$ cat config.mk
export PLATFORM = ihp-sg13g2
export DESIGN_NAME = div_unit
export DESIGN_NICKNAME = d
export VERILOG_FILES = /design/src/rtl/malu_pkg.sv /design/src/rtl/div_unit.sv
export SDC_FILE = /design/constraint.sdc
export NUM_CORES = 1
export LEC_CHECK = 0
export ABC_CLOCK_PERIOD_IN_PS = 4250
export CAP_MARGIN = 20
export CORE_ASPECT_RATIO = 0.9
export CORE_UTILIZATION = 40
export CTS_CLUSTER_DIAMETER = 150
export CTS_CLUSTER_SIZE = 8
export DETAILED_ROUTE_END_ITERATION = 6
export DONT_BUFFER_PORTS = 1
export PLACE_DENSITY_LB_ADDON = 0.2
export SLEW_MARGIN = 20
export SYNTH_ARGS = -nofsm -noshare
export SYNTH_HDL_FRONTEND = slang
export SYNTH_SLANG_ARGS = --single-unit
$ cat constraint.sdc
create_clock -name clk -period 4.25 [get_ports clk]
set_input_delay 0.2125 -clock clk [delete_from_list [all_inputs] [get_ports clk]]
set_output_delay 0.2125 -clock clk [all_outputs]
set_load 0.02 [all_outputs]
$ cat src/rtl/malu_pkg.sv
// -----------------------------------------------------------------------------
// malu_pkg
// Shared definitions for the multi-cycle arithmetic units.
//   XLEN           : operand / result width
//   div_state_t    : divider FSM states
//   DIV_MIN_SIGNED : most negative signed XLEN-bit value
//   twos_neg()     : two's complement negation used for sign fix-up
// -----------------------------------------------------------------------------
package malu_pkg;

    localparam int XLEN = 64;

    typedef enum logic [1:0] {
        DIV_IDLE = 2'd0,
        DIV_BUSY = 2'd1,
        DIV_DONE = 2'd2
    } div_state_t;

    localparam logic [XLEN-1:0] DIV_MIN_SIGNED = {1'b1, {(XLEN-1){1'b0}}};

    function automatic logic [XLEN-1:0] twos_neg(input logic [XLEN-1:0] v);
        return ~v + {{(XLEN-1){1'b0}}, 1'b1};
    endfunction

endpackage

$ cat src/rtl/div_unit.sv
// -----------------------------------------------------------------------------
// div_unit
// Iterative radix-2 restoring divider for DIV/DIVU/REM/REMU.
// One quotient bit per cycle; divide-by-zero and signed overflow are resolved
// at capture and skip the iteration phase.
//
// Ports:
//   clk        : clock, rising edge
//   reset      : asynchronous active-low reset
//   start      : request level, held until ready
//   abort      : flush, kills any operation in progress
//   signed_op  : 1 = signed (DIV/REM), 0 = unsigned (DIVU/REMU)
//   a, b       : dividend / divisor, sampled only on capture
//   quotient   : registered quotient
//   remainder  : registered remainder
//   ready      : one-cycle result-valid pulse
//   busy       : high while an operation is in BUSY or DONE
// -----------------------------------------------------------------------------
module div_unit
    import malu_pkg::*;
(
    input  logic            clk,
    input  logic            reset,
    input  logic            start,
    input  logic            abort,
    input  logic            signed_op,
    input  logic [XLEN-1:0] a,
    input  logic [XLEN-1:0] b,
    output logic [XLEN-1:0] quotient,
    output logic [XLEN-1:0] remainder,
    output logic            ready,
    output logic            busy
);

    localparam int CNT_W = $clog2(XLEN) + 1;
    localparam logic [CNT_W-1:0] LAST_STEP = CNT_W'(XLEN - 1);
    localparam logic [CNT_W-1:0] CNT_ONE   = CNT_W'(1);

    div_state_t       state_reg;
    logic [XLEN-1:0]  dvd_reg;        // dividend bits shift out of MSB, quotient bits shift into LSB
    logic [XLEN-1:0]  dvs_reg;        // divisor magnitude
    logic [XLEN-1:0]  rem_reg;        // partial remainder
    logic [CNT_W-1:0] cnt_reg;
    logic             q_neg_reg;
    logic             r_neg_reg;
    logic [XLEN-1:0]  quotient_reg;
    logic [XLEN-1:0]  remainder_reg;
    logic             ready_reg;
    logic             busy_reg;

    // Capture-side operand conditioning
    logic            a_neg, b_neg;
    logic [XLEN-1:0] a_abs, b_abs;
    logic            is_div0, is_ovf;

    assign a_neg   = signed_op & a[XLEN-1];
    assign b_neg   = signed_op & b[XLEN-1];
    assign a_abs   = a_neg ? twos_neg(a) : a;
    assign b_abs   = b_neg ? twos_neg(b) : b;
    assign is_div0 = (b == '0);
    assign is_ovf  = signed_op && (a == DIV_MIN_SIGNED) && (b == '1);

    // One restoring step. The partial remainder is always below the divisor,
    // so the true trial result lies in (-2^XLEN, 2^XLEN) and an XLEN+1-bit
    // subtraction yields a correct sign bit.
    logic [XLEN:0]   partial, trial;
    logic            trial_ok;
    logic [XLEN-1:0] rem_step, quo_step, quo_fixed, rem_fixed;

    assign partial   = {rem_reg, dvd_reg[XLEN-1]};
    assign trial     = partial - {1'b0, dvs_reg};
    assign trial_ok  = ~trial[XLEN];
    assign rem_step  = trial_ok ? trial[XLEN-1:0] : partial[XLEN-1:0];
    assign quo_step  = {dvd_reg[XLEN-2:0], trial_ok};
    assign quo_fixed = q_neg_reg ? twos_neg(quo_step) : quo_step;
    assign rem_fixed = r_neg_reg ? twos_neg(rem_step) : rem_step;

    always_ff @(posedge clk or negedge reset) begin
        if (!reset) begin
            state_reg     <= DIV_IDLE;
            dvd_reg       <= '0;
            dvs_reg       <= '0;
            rem_reg       <= '0;
            cnt_reg       <= '0;
            q_neg_reg     <= 1'b0;
            r_neg_reg     <= 1'b0;
            quotient_reg  <= '0;
            remainder_reg <= '0;
            ready_reg     <= 1'b0;
            busy_reg      <= 1'b0;
        end else begin
            ready_reg <= 1'b0;
            case (state_reg)
                DIV_IDLE: begin
                    if (start && !abort) begin
                        dvd_reg   <= a_abs;
                        dvs_reg   <= b_abs;
                        q_neg_reg <= a_neg ^ b_neg;
                        r_neg_reg <= a_neg;
                        rem_reg   <= '0;
                        cnt_reg   <= '0;
                        busy_reg  <= 1'b1;
                        if (is_div0) begin
                            quotient_reg  <= '1;
                            remainder_reg <= a;
                            ready_reg     <= 1'b1;
                            state_reg     <= DIV_DONE;
                        end else if (is_ovf) begin
                            quotient_reg  <= a;
                            remainder_reg <= '0;
                            ready_reg     <= 1'b1;
                            state_reg     <= DIV_DONE;
                        end else begin
                            state_reg <= DIV_BUSY;
                        end
                    end
                end
                DIV_BUSY: begin
                    if (abort) begin
                        state_reg <= DIV_IDLE;
                        busy_reg  <= 1'b0;
                    end else begin
                        dvd_reg <= quo_step;
                        rem_reg <= rem_step;
                        if (cnt_reg == LAST_STEP) begin
                            quotient_reg  <= quo_fixed;
                            remainder_reg <= rem_fixed;
                            ready_reg     <= 1'b1;
                            state_reg     <= DIV_DONE;
                        end else begin
                            cnt_reg <= cnt_reg + CNT_ONE;
                        end
                    end
                end
                DIV_DONE: begin
                    // Never captures; always returns to IDLE, giving the bubble.
                    state_reg <= DIV_IDLE;
                    busy_reg  <= 1'b0;
                end
                default: begin
                    state_reg <= DIV_IDLE;
                    busy_reg  <= 1'b0;
                end
            endcase
        end
    end

    assign quotient  = quotient_reg;
    assign remainder = remainder_reg;
    assign ready     = ready_reg;
    assign busy      = busy_reg;

endmodule
==> flow_summary.toml, run 1 <==
[power_and_ir_drop]
pwr-share-clk_pct = 30.6
total_leakage_power_nw = 4420
p_sw_mw = 2.43
part_of_the_power_in_registers_pct = 50.1
pwr-share-comb_pct = 19.3
sw_frac_of_total_pct = 24.8
power_density_nw_per_um2 = 193
highest_ir_drop_seen_on_vdd_uv = 5420
p_int_mw = 7.39

[detailed_routing]
ant_nets = 0
detail_route.vias_per_cell = 6.44
drc_errors = 0
drt-pass1-iter-count = 4
first_iter_violations = 1250
detailroute.via_count = 24500
routed_wire_length_per_instance_um = 32.6
routed_wirelength_mm = 124

[timing]
timing.clock.skew_ns = 0.00661
fanout_violations = 1
hold_violations = 0
finalSetupTns_ns = 0
rsz0062_at_grt = "true"
timing.max_slew.rel_slack_pct = 57.0
whs_ns = 0.0445
period_needed_ns = 4.16
tightest_slew_ns = 1.08
maxClockFrequency_mhz = 240
slew_violations = 0
final_min_period_over_clock_period_pct = 98.0
setup-violations-final = 0

[hold_path]
hp-class = "input pin to async pin"

[synthesis]
yosysWarningCount = 1
synth_area_per_cell_um2 = 13.2
yosys_most_used_dff = "sg13g2_dfrbpq_1"
synth_seq_cells = 333
synthCells = 3632
synth.distinct_cells = 40
synth_xor_xnor_area_share_pct = 11.9
post_synth_mux_area_share_pct = 0.569
synth_comb_area_leader = "simple AND/OR/NAND/NOR gates"
synth_compound_gate_area_share_pct = 18.5
post_synthesis_instance_area_um2 = 47900
syn-num-nets = 3765
synth_sequential_area_ratio_pct = 34.1
fraction_of_the_mapped_netlist_area_in_simple_logic_gates_pct = 24.5

[clock_tree]
cts_tree = "built"
clk_transition_reported_paths_ns = 0.03
clock_root_buffer_master = "sg13g2_buf_16"
cts-htree-levels = 3
tritoncts_num_sinks = 333
clock_latency_ns = 0.29
clock_tree.buffer_depth = 3
numCtsBuffers = 51

[finish]
final_layout_size_suffix_gt1_share_pct = 4.58
final_nets = 3925
final_util_pct = 43.1
layout_overhead_on_the_synthesized_area_pct = 6.58
num_antenna_cells = 0
final.fill_count = 7521
final_cell_area_um2 = 51000

[placed_design]
finalWeightedCongestion = 0.530
hpwlAfterDp_mm = 101
postPlaceCellArea_um2 = 47900
port-buffer-count = 0

[worst_setup_path]
critical_path_slowest_stage_cell = "sg13g2_and3_2"
worstPathArrival_ns = 4.32
start_kind = "flip-flop"
endpoint_kind = "flip-flop"
critPathRequiredTime_ns = 4.41
slowest_delay_ns = 0.23
cp_max_fo = 4
criticalPathCategory = "flip-flop to flip-flop"

[global_route]
grt_antenna_before_repair = 1
grt_overflow = 0
wire_length_of_the_first_global_routing_pass_mm = 180
gr-usage-all-layers_pct = 10.8
grt_max_degree = 334
grt_pass1_vias = 24500

[die]
placement_rows = 86
initial_core_util_pct = 40.4
design.die.area_um2 = 145000
fp.dieW_um = 400
tapCellCount = 0
design.core.area_um2 = 118000
die_h_um = 363
ioPinCount = 263

[job]
maxCapViolations = 0

[outcome]
violated_checks = "fanout limit"
run_status = "finished, violations left"
==> Yosys cell counts (2+ instances only) <==
library cell       n  area (um^2)
sg13g2_nand2b_1   92          835
sg13g2_or2_1      40          363
sg13g2_a221oi_1   34          494
sg13g2_and3_1     13          165
sg13g2_nand3_1    65          590
sg13g2_a21oi_1   302         2740
sg13g2_or4_1      24          348
sg13g2_nand2_1   406         2950
sg13g2_inv_1     120          653
sg13g2_nor4_2     13          283
sg13g2_and3_2      2         25.4
sg13g2_nor2b_2     3         38.1
sg13g2_nor2_1    358         2600
sg13g2_xor2_1    139         2020
sg13g2_dfrbpq_1  333        16300
sg13g2_nor3_2      5         81.6
sg13g2_nand3b_1   20          254
sg13g2_nand4_1    42          457
sg13g2_and4_1     14          203
sg13g2_xnor2_1   254         3690
sg13g2_a21o_1     55          699
sg13g2_nor4_1     38          414
sg13g2_buf_4      35          508
sg13g2_o21ai_1   431         3910
sg13g2_nor2b_1    73          662
sg13g2_buf_2      55          499
sg13g2_a22oi_1    92          998
sg13g2_or3_1      25          318
sg13g2_nor2_2      4         43.5
sg13g2_and2_1     47          426
sg13g2_nor3_1     73          662
sg13g2_buf_1     384         2790
sg13g2_mux2_1     15          272
sg13g2_buf_8      20          472
==> cell type report <==
type | count | area, um^2 | area share [%]
Inverter | 122 | 679 | 1.33
Sequential cell | 333 | 16300 | 32.0
Clock buffer | 58 | 2610 | 5.11
Multi-Input combinational cell | 2682 | 26700 | 52.3
Timing Repair Buffer | 602 | 4730 | 9.26
==> power groups by stage <==
stage | logic [mW] | registers (mW) | clock network (mW)
final | 1.90 | 4.93 | 3.00
after global routing | 2.10 | 4.97 | 3.14
after CTS | 1.82 | 4.93 | 3.02
after detailed placement | 1.81 | 4.96 | 0
after global placement | 1.80 | 4.97 | 0
after floorplan | 1.58 | 4.72 | 0
==> routing by layer <==
metal	wire (um)	track usage [%]	vias up	part of all wire [%]
Metal2	58100	23.0	11500	47
Metal5	44	0	-	0.036
Metal3	63300	20.1	403	51
Metal4	2460	0.0519	6	2.0
Metal1	-	-	12600	-
==> worst max-delay path, delay by kind of cell (launching register included) <==
family	cells	cell delay, ns
simple gates	14	2.07
compound gates	7	0.92
buf+inv	5	0.54
flops	1	0.22
mux	1	0.17
xor+xnor	1	0.12
==> metrics by stage <==
| stage | cells | power [mW] | setup WS, ns |
|---|---|---|---|
| floorplan | 3632 | 6.29 | 0.245 |
| global placement | 3701 | 6.76 | -0.0816 |
| detailed placement | 3701 | 6.77 | -0.208 |
| CTS | 3762 | 9.77 | 0.0114 |
| global route | 3797 | 10.2 | -0.189 |
| finish | 3797 | 9.82 | 0.0855 |
==> repair_timing <==
action | 4_1_cts | 5_1_grt
gates resized for setup | 0 | 33
setup endpoints to repair | 2 | 128
setup buffers | 2 | 36
hold buffers | 1 | 0
hold endpoints to repair | 1 | 0
pin swaps | 6 | 48
==> path summary, 6_finish.rpt <==
kind	startpoint	to	slack, ns	depth (start not counted)
max	dvs_reg[0]	remainder[62]	0.09	28
max in group asynchronous	reset	quotient[5]	3.07	1
max reg2reg	dvs_reg[0]	remainder[62]	0.09	28
min reg2reg	cnt_reg[6]	cnt_reg[6]	0.30	2
min in group clk	b[63]	dvs_reg[63]	0.05	2
min	reset	dvs_reg[52]	0.04	0
==> placed cells by master, fill, tap and decap left out, types with 3 or more instances in the layout <==
master,netlist,routed
sg13g2_buf_16,1,58
sg13g2_dfrbpq_2,0,3
sg13g2_and4_1,14,14
sg13g2_o21ai_1,431,431
sg13g2_a21oi_2,1,5
sg13g2_nor4_2,13,16
sg13g2_a221oi_1,34,34
sg13g2_or3_1,25,25
sg13g2_a21o_1,55,55
sg13g2_buf_1,384,539
sg13g2_nor2_2,4,8
sg13g2_dfrbpq_1,333,330
sg13g2_buf_8,20,11
sg13g2_xnor2_1,254,254
sg13g2_a22oi_1,92,92
sg13g2_nand4_1,42,42
sg13g2_or4_1,24,24
sg13g2_buf_4,35,10
sg13g2_nor4_1,38,35
sg13g2_nor2b_1,73,71
sg13g2_inv_1,120,120
sg13g2_nand3b_1,20,20
sg13g2_mux2_1,15,15
sg13g2_nor2b_2,3,5
sg13g2_nand2b_1,92,92
sg13g2_nand2_1,406,406
sg13g2_buf_2,55,41
sg13g2_nor3_2,5,11
sg13g2_and2_1,47,47
sg13g2_nor2_1,358,354
sg13g2_a21oi_1,302,298
sg13g2_or2_1,40,40
sg13g2_nor3_1,73,67
sg13g2_and3_1,13,13
sg13g2_xor2_1,139,139
sg13g2_nand3_1,65,65
==> logic make-up (layout without fill, tap and decap cells) <==
family,after synthesis,count (layout)
multiplexers,15,15
AO/OA/AOI/OAI,915,915
flip-flops,333,333
AND/OR/NAND/NOR,1359,1359
XOR/XNOR,393,393
buffers and inverters,617,782
No activity file was read; power rests on OpenSTA's default activity.
==> inputs of run 2 (changes only) <==
--- a/config.mk
+++ b/config.mk
@@ -8,6 +8,7 @@
 export ABC_CLOCK_PERIOD_IN_PS = 4250
 export CAP_MARGIN = 20
 export CORE_ASPECT_RATIO = 0.9
+export CORE_MARGIN = 20
 export CORE_UTILIZATION = 40
 export CTS_CLUSTER_DIAMETER = 150
 export CTS_CLUSTER_SIZE = 8
==> flow_summary.toml, run 2 (same netlist as run 1, synthesis figures left out) <==
[worst_setup_path]
path_common_cell = "sg13g2_buf_4"
criticalPathCategory = "flip-flop to flip-flop"
slowest_delay_ns = 0.25
cp_max_fo = 4
worstPathArrival_ns = 4.42
critPathRequiredTime_ns = 4.41
endpoint_kind = "flip-flop"
start_kind = "flip-flop"
critical_path_slowest_stage_cell = "sg13g2_and3_2"

[timing]
setup-violations-final = 1
maxClockFrequency_mhz = 235
final_min_period_over_clock_period_pct = 100
timing.clock.skew_ns = 0.0180
period_needed_ns = 4.26
finalSetupTns_ns = -0.00969
hold_violations = 0
slew_violations = 0
rsz0062_at_grt = "true"
timing.max_slew.rel_slack_pct = 48.4
tightest_slew_ns = 1.29
post_route_setup_slack_ns = -0.00969
fanout_violations = 1

[finish]
seqCellArea_um2 = 16300
final.fill_count = 7392
final_nets = 3947
layout.cells.most_common = "sg13g2_buf_1"
layout_overhead_on_the_synthesized_area_pct = 7.40
multi_input_area_um2 = 26700
final_cell_mix = "539 x sg13g2_buf_1, 431 x sg13g2_o21ai_1, 401 x sg13g2_nand2_1"
final_layout_size_suffix_gt1_share_pct = 4.87

[global_route]
wire_length_of_the_first_global_routing_pass_mm = 181
grt_overflow = 0
grt_max_degree = 334
grt_antenna_before_repair = 0
gr-usage-all-layers_pct = 10.5
grt_pass1_vias = 24300

[detailed_routing]
first_iter_violations = 1277
drc_errors = 0
routed_wire_length_per_instance_um = 32.7
routed_wirelength_mm = 125
ant_nets = 0
detail_route.vias_per_cell = 6.40
detailroute.via_count = 24500
drt-pass1-iter-count = 5

[clock_tree]
numCtsBuffers = 51
clock_latency_ns = 0.30
clock_tree.buffer_depth = 3
cts_tree = "built"
tritoncts_num_sinks = 333
clk_transition_reported_paths_ns = 0.03
cts-htree-levels = 3
clock_root_buffer_master = "sg13g2_buf_16"

[die]
fp.dieW_um = 405
ioPinCount = 263
tapCellCount = 0
initial_core_util_pct = 40.4
die_h_um = 368
design.die.area_um2 = 149000
design.core.area_um2 = 118000
placement_rows = 86

[placed_design]
port-buffer-count = 0
hpwlAfterDp_mm = 102
finalWeightedCongestion = 0.537
minimum_setup_slack_after_placement_ns = -0.187

[hold_path]
hp-class = "input pin to flip-flop"

[outcome]
violated_checks = "fanout limit, setup timing"
run_status = "finished, violations left"

[power_and_ir_drop]
power_density_nw_per_um2 = 192
highest_ir_drop_seen_on_vdd_uv = 5490
total_leakage_power_nw = 4420

[job]
maxCapViolations = 0
==> run 2: layout make-up <==
cell class                      count  share of cell area (%)
Inverter                          122                    1.32
Antenna cell                        7                  0.0741
Multi-Input combinational cell   2682                    52.0
Clock buffer                       58                    5.07
Timing Repair Buffer              624                    9.82
Sequential cell                   333                    31.7
==> run 2: layer usage <==
layer	vias to the layer above	global-route usage (%)	wire length, um
Metal1	12700	-	-
Metal3	448	19.4	63200
Metal4	2	0.0420	3100
Metal2	11400	22.8	58700
Metal5	-	0	30
==> run 2: timing repair <==
item / in CTS / in global routing
cloned: 0 / 0
setup buffers: 2 / 34
gates resized for setup: 1 / 47
pin swaps: 2 / 53
setup endpoints to repair: 13 / 128
hold endpoints to repair: 1 / 24
hold buffers: 1 / 17
==> run 2: final timing paths <==
check | slack [ns] | cells after the start | startpoint | end
max in group asynchronous | 2.93 | 1 | reset | quotient[60]
hold reg to reg | 0.29 | 2 | cnt_reg[6] | cnt_reg[6]
hold / removal | 0.03 | 2 | b[63] | dvs_reg[63]
min in group asynchronous | 0.61 | 1 | reset | dvs_reg[55]
setup / recovery | -0.01 | 28 | dvs_reg[0] | remainder[46]
setup reg to reg | -0.01 | 28 | dvs_reg[0] | remainder[46]
==> run 2: power by group <==
group	total, mW	internal, mW	switching [mW]
combinational	1.93	0.798	1.13
clock	3.01	1.97	1.04
sequential	4.93	4.64	0.286
total	9.87	7.40	2.46
==> run 2: metrics by stage <==
step / total power, mW / utilization (%) / hold slack, ns / area (um^2) / std cells
6_report: 9.87 / 43.4 / 0.0324 / 51400 / 3826
3_5_place_dp: 6.78 / 40.5 / 0.280 / 47900 / 3708
3_3_place_gp: 6.77 / 40.5 / 0.279 / 47900 / 3708
5_1_grt: 10.2 / 43.4 / 0.000251 / 51400 / 3819
4_1_cts: 9.77 / 42.7 / 0.0132 / 50600 / 3769
2_1_floorplan: 6.29 / - / 0.264 / 47900 / 3632
==> run 2: worst max-delay path: cells and delay by family, from the launching register on <==
kind	cells	cell delay (ns)
XOR/XNOR	1	0.16
buffers and inverters	6	0.68
AO/OA/AOI/OAI	8	1.06
flip-flops	1	0.24
AND/OR/NAND/NOR	13	1.98
==> inputs of run 3 (changes only) <==
--- a/config.mk
+++ b/config.mk
@@ -7,6 +7,8 @@
 export LEC_CHECK = 0
 export ABC_CLOCK_PERIOD_IN_PS = 4250
 export CAP_MARGIN = 20
+export CELL_PAD_IN_SITES_DETAIL_PLACEMENT = 0
+export CELL_PAD_IN_SITES_GLOBAL_PLACEMENT = 1
 export CORE_ASPECT_RATIO = 0.9
 export CORE_MARGIN = 20
 export CORE_UTILIZATION = 40
==> flow_summary.toml, run 3 (same netlist as run 1, synthesis figures left out) <==
[global_route]
gr-usage-all-layers_pct = 11.5
grt_overflow = 0
grt_antenna_before_repair = 0
grt_pass1_vias = 26200
wire_length_of_the_first_global_routing_pass_mm = 198
grt_max_degree = 334

[die]
die_h_um = 368
ioPinCount = 263
placement_rows = 86
design.core.area_um2 = 118000
tapCellCount = 0
design.die.area_um2 = 149000
fp.dieW_um = 405
initial_core_util_pct = 40.4

[timing]
rsz0062_at_grt = "true"
final_min_period_over_clock_period_pct = 103
fanout_violations = 1
hold_violations = 0
setup-violations-final = 19
tightest_slew_ns = 1.04
timing.max_slew.rel_slack_pct = 58.4
timing.clock.skew_ns = 0.0140
period_needed_ns = 4.39
slew_violations = 0
maxClockFrequency_mhz = 228
finalSetupTns_ns = -1.47
post_route_setup_slack_ns = -0.141

[clock_tree]
numCtsBuffers = 51
clock_root_buffer_master = "sg13g2_buf_16"
cts-htree-levels = 3
clock_tree.buffer_depth = 3
cts_tree = "built"
clock_latency_ns = 0.30
tritoncts_num_sinks = 333
clk_transition_reported_paths_ns = 0.03

[worst_setup_path]
slowest_delay_ns = 0.28
path_common_cell = "sg13g2_buf_4"
worstPathArrival_ns = 4.55
cp_max_fo = 3
start_kind = "flip-flop"
critical_path_slowest_stage_cell = "sg13g2_or4_1"
endpoint_kind = "flip-flop"
criticalPathCategory = "flip-flop to flip-flop"
critPathRequiredTime_ns = 4.41

[placed_design]
hpwlAfterDp_mm = 110
port-buffer-count = 0
finalWeightedCongestion = 0.557

[finish]
final_cell_mix = "886 x sg13g2_buf_1, 431 x sg13g2_o21ai_1, 398 x sg13g2_nand2_1"
final_nets = 4314
num_antenna_cells = 0
final_util_pct = 45.9
layout.cells.most_common = "sg13g2_buf_1"
layout_overhead_on_the_synthesized_area_pct = 13.4
final.fill_count = 7327
final_layout_size_suffix_gt1_share_pct = 6.14

[detailed_routing]
first_iter_violations = 1583
drc_errors = 0
detailroute.via_count = 26900
detail_route.vias_per_cell = 6.43
drt-pass1-iter-count = 5
routed_wire_length_per_instance_um = 32.8
routed_wirelength_mm = 137
ant_nets = 0

[power_and_ir_drop]
total_leakage_power_nw = 4260
power_density_nw_per_um2 = 187
highest_ir_drop_seen_on_vdd_uv = 7210

[outcome]
run_status = "finished, violations left"
violated_checks = "fanout limit, setup timing"

[hold_path]
hp-class = "input pin to async pin"

[job]
maxCapViolations = 0
## run 3: layout make-up
cell class | instances | area (um^2) | area share, %
Clock buffer | 58 | 2610 | 4.80
Multi-Input combinational cell | 2682 | 26900 | 49.5
Inverter | 122 | 680 | 1.25
Timing Repair Buffer | 991 | 7810 | 14.4
Sequential cell | 333 | 16300 | 30.1
## run 3: layer usage
metal,vias to the layer above,track usage [%],wire length [um]
Metal5,-,0.0339,205
Metal2,12700,25.9,64600
Metal1,13400,-,-
Metal3,889,20.2,65900
Metal4,18,0.378,6470
## run 3: critical path: cells and delay by family, from the launching register on
kind,cells,cell delay [ns]
AOI/OAI and AO/OA,7,0.98
xor gates and xnor gates,1,0.12
buffers and inverters,9,0.97
DFF,1,0.19
muxes,1,0.17
and+or+nand+nor,13,1.80
## run 3: path summary, 6_finish.rpt
kind                         startpoint            end  slack (ns)  cells past startpoint
setup / recovery            dvd_reg[63]  remainder[47]       -0.14                     31
hold / removal                    reset    dvs_reg[53]        0.04                      0
setup reg to reg            dvd_reg[63]  remainder[47]       -0.14                     31
hold reg to reg            state_reg[1]           busy        0.29                      1
max in group asynchronous         reset    rem_reg[14]        3.16                      1
min in group clk                  b[63]    dvs_reg[63]        0.05                      2
## run 3: power by group
| group | switching [mW] | internal (mW) | total, mW |
|---|---|---|---|
| combinational | 1.26 | 0.956 | 2.22 |
| sequential | 0.269 | 4.64 | 4.91 |
| clock | 1.06 | 1.97 | 3.03 |
## run 3: timing repair
| item | 4_1_cts | 5_1_grt |
|---|---|---|
| hold buffers | 1 | 1 |
| setup buffers | 94 | 165 |
| endpoints found under the hold margin | 1 | 1 |
| pin swaps | 34 | 109 |
| resized for setup | 16 | 77 |
| endpoints found under the setup margin | 17 | 124 |
| gates cloned | 0 | 0 |
## run 3: per-stage QoR
stage / power (mW) / instances / instance area, um^2 / worst slack, ns / hold WS [ns]
CTS: 10.1 / 4097 / 53300 / -0.0141 / 0.00209
global placement: 6.92 / 3946 / 49900 / -0.213 / 0.276
global route: 10.6 / 4186 / 54300 / -0.461 / 0.0124
finish: 10.2 / 4186 / 54300 / -0.141 / 0.0434
floorplan: 6.29 / 3632 / 47900 / 0.245 / 0.264
detailed placement: 6.96 / 3947 / 49900 / -0.283 / 0.283
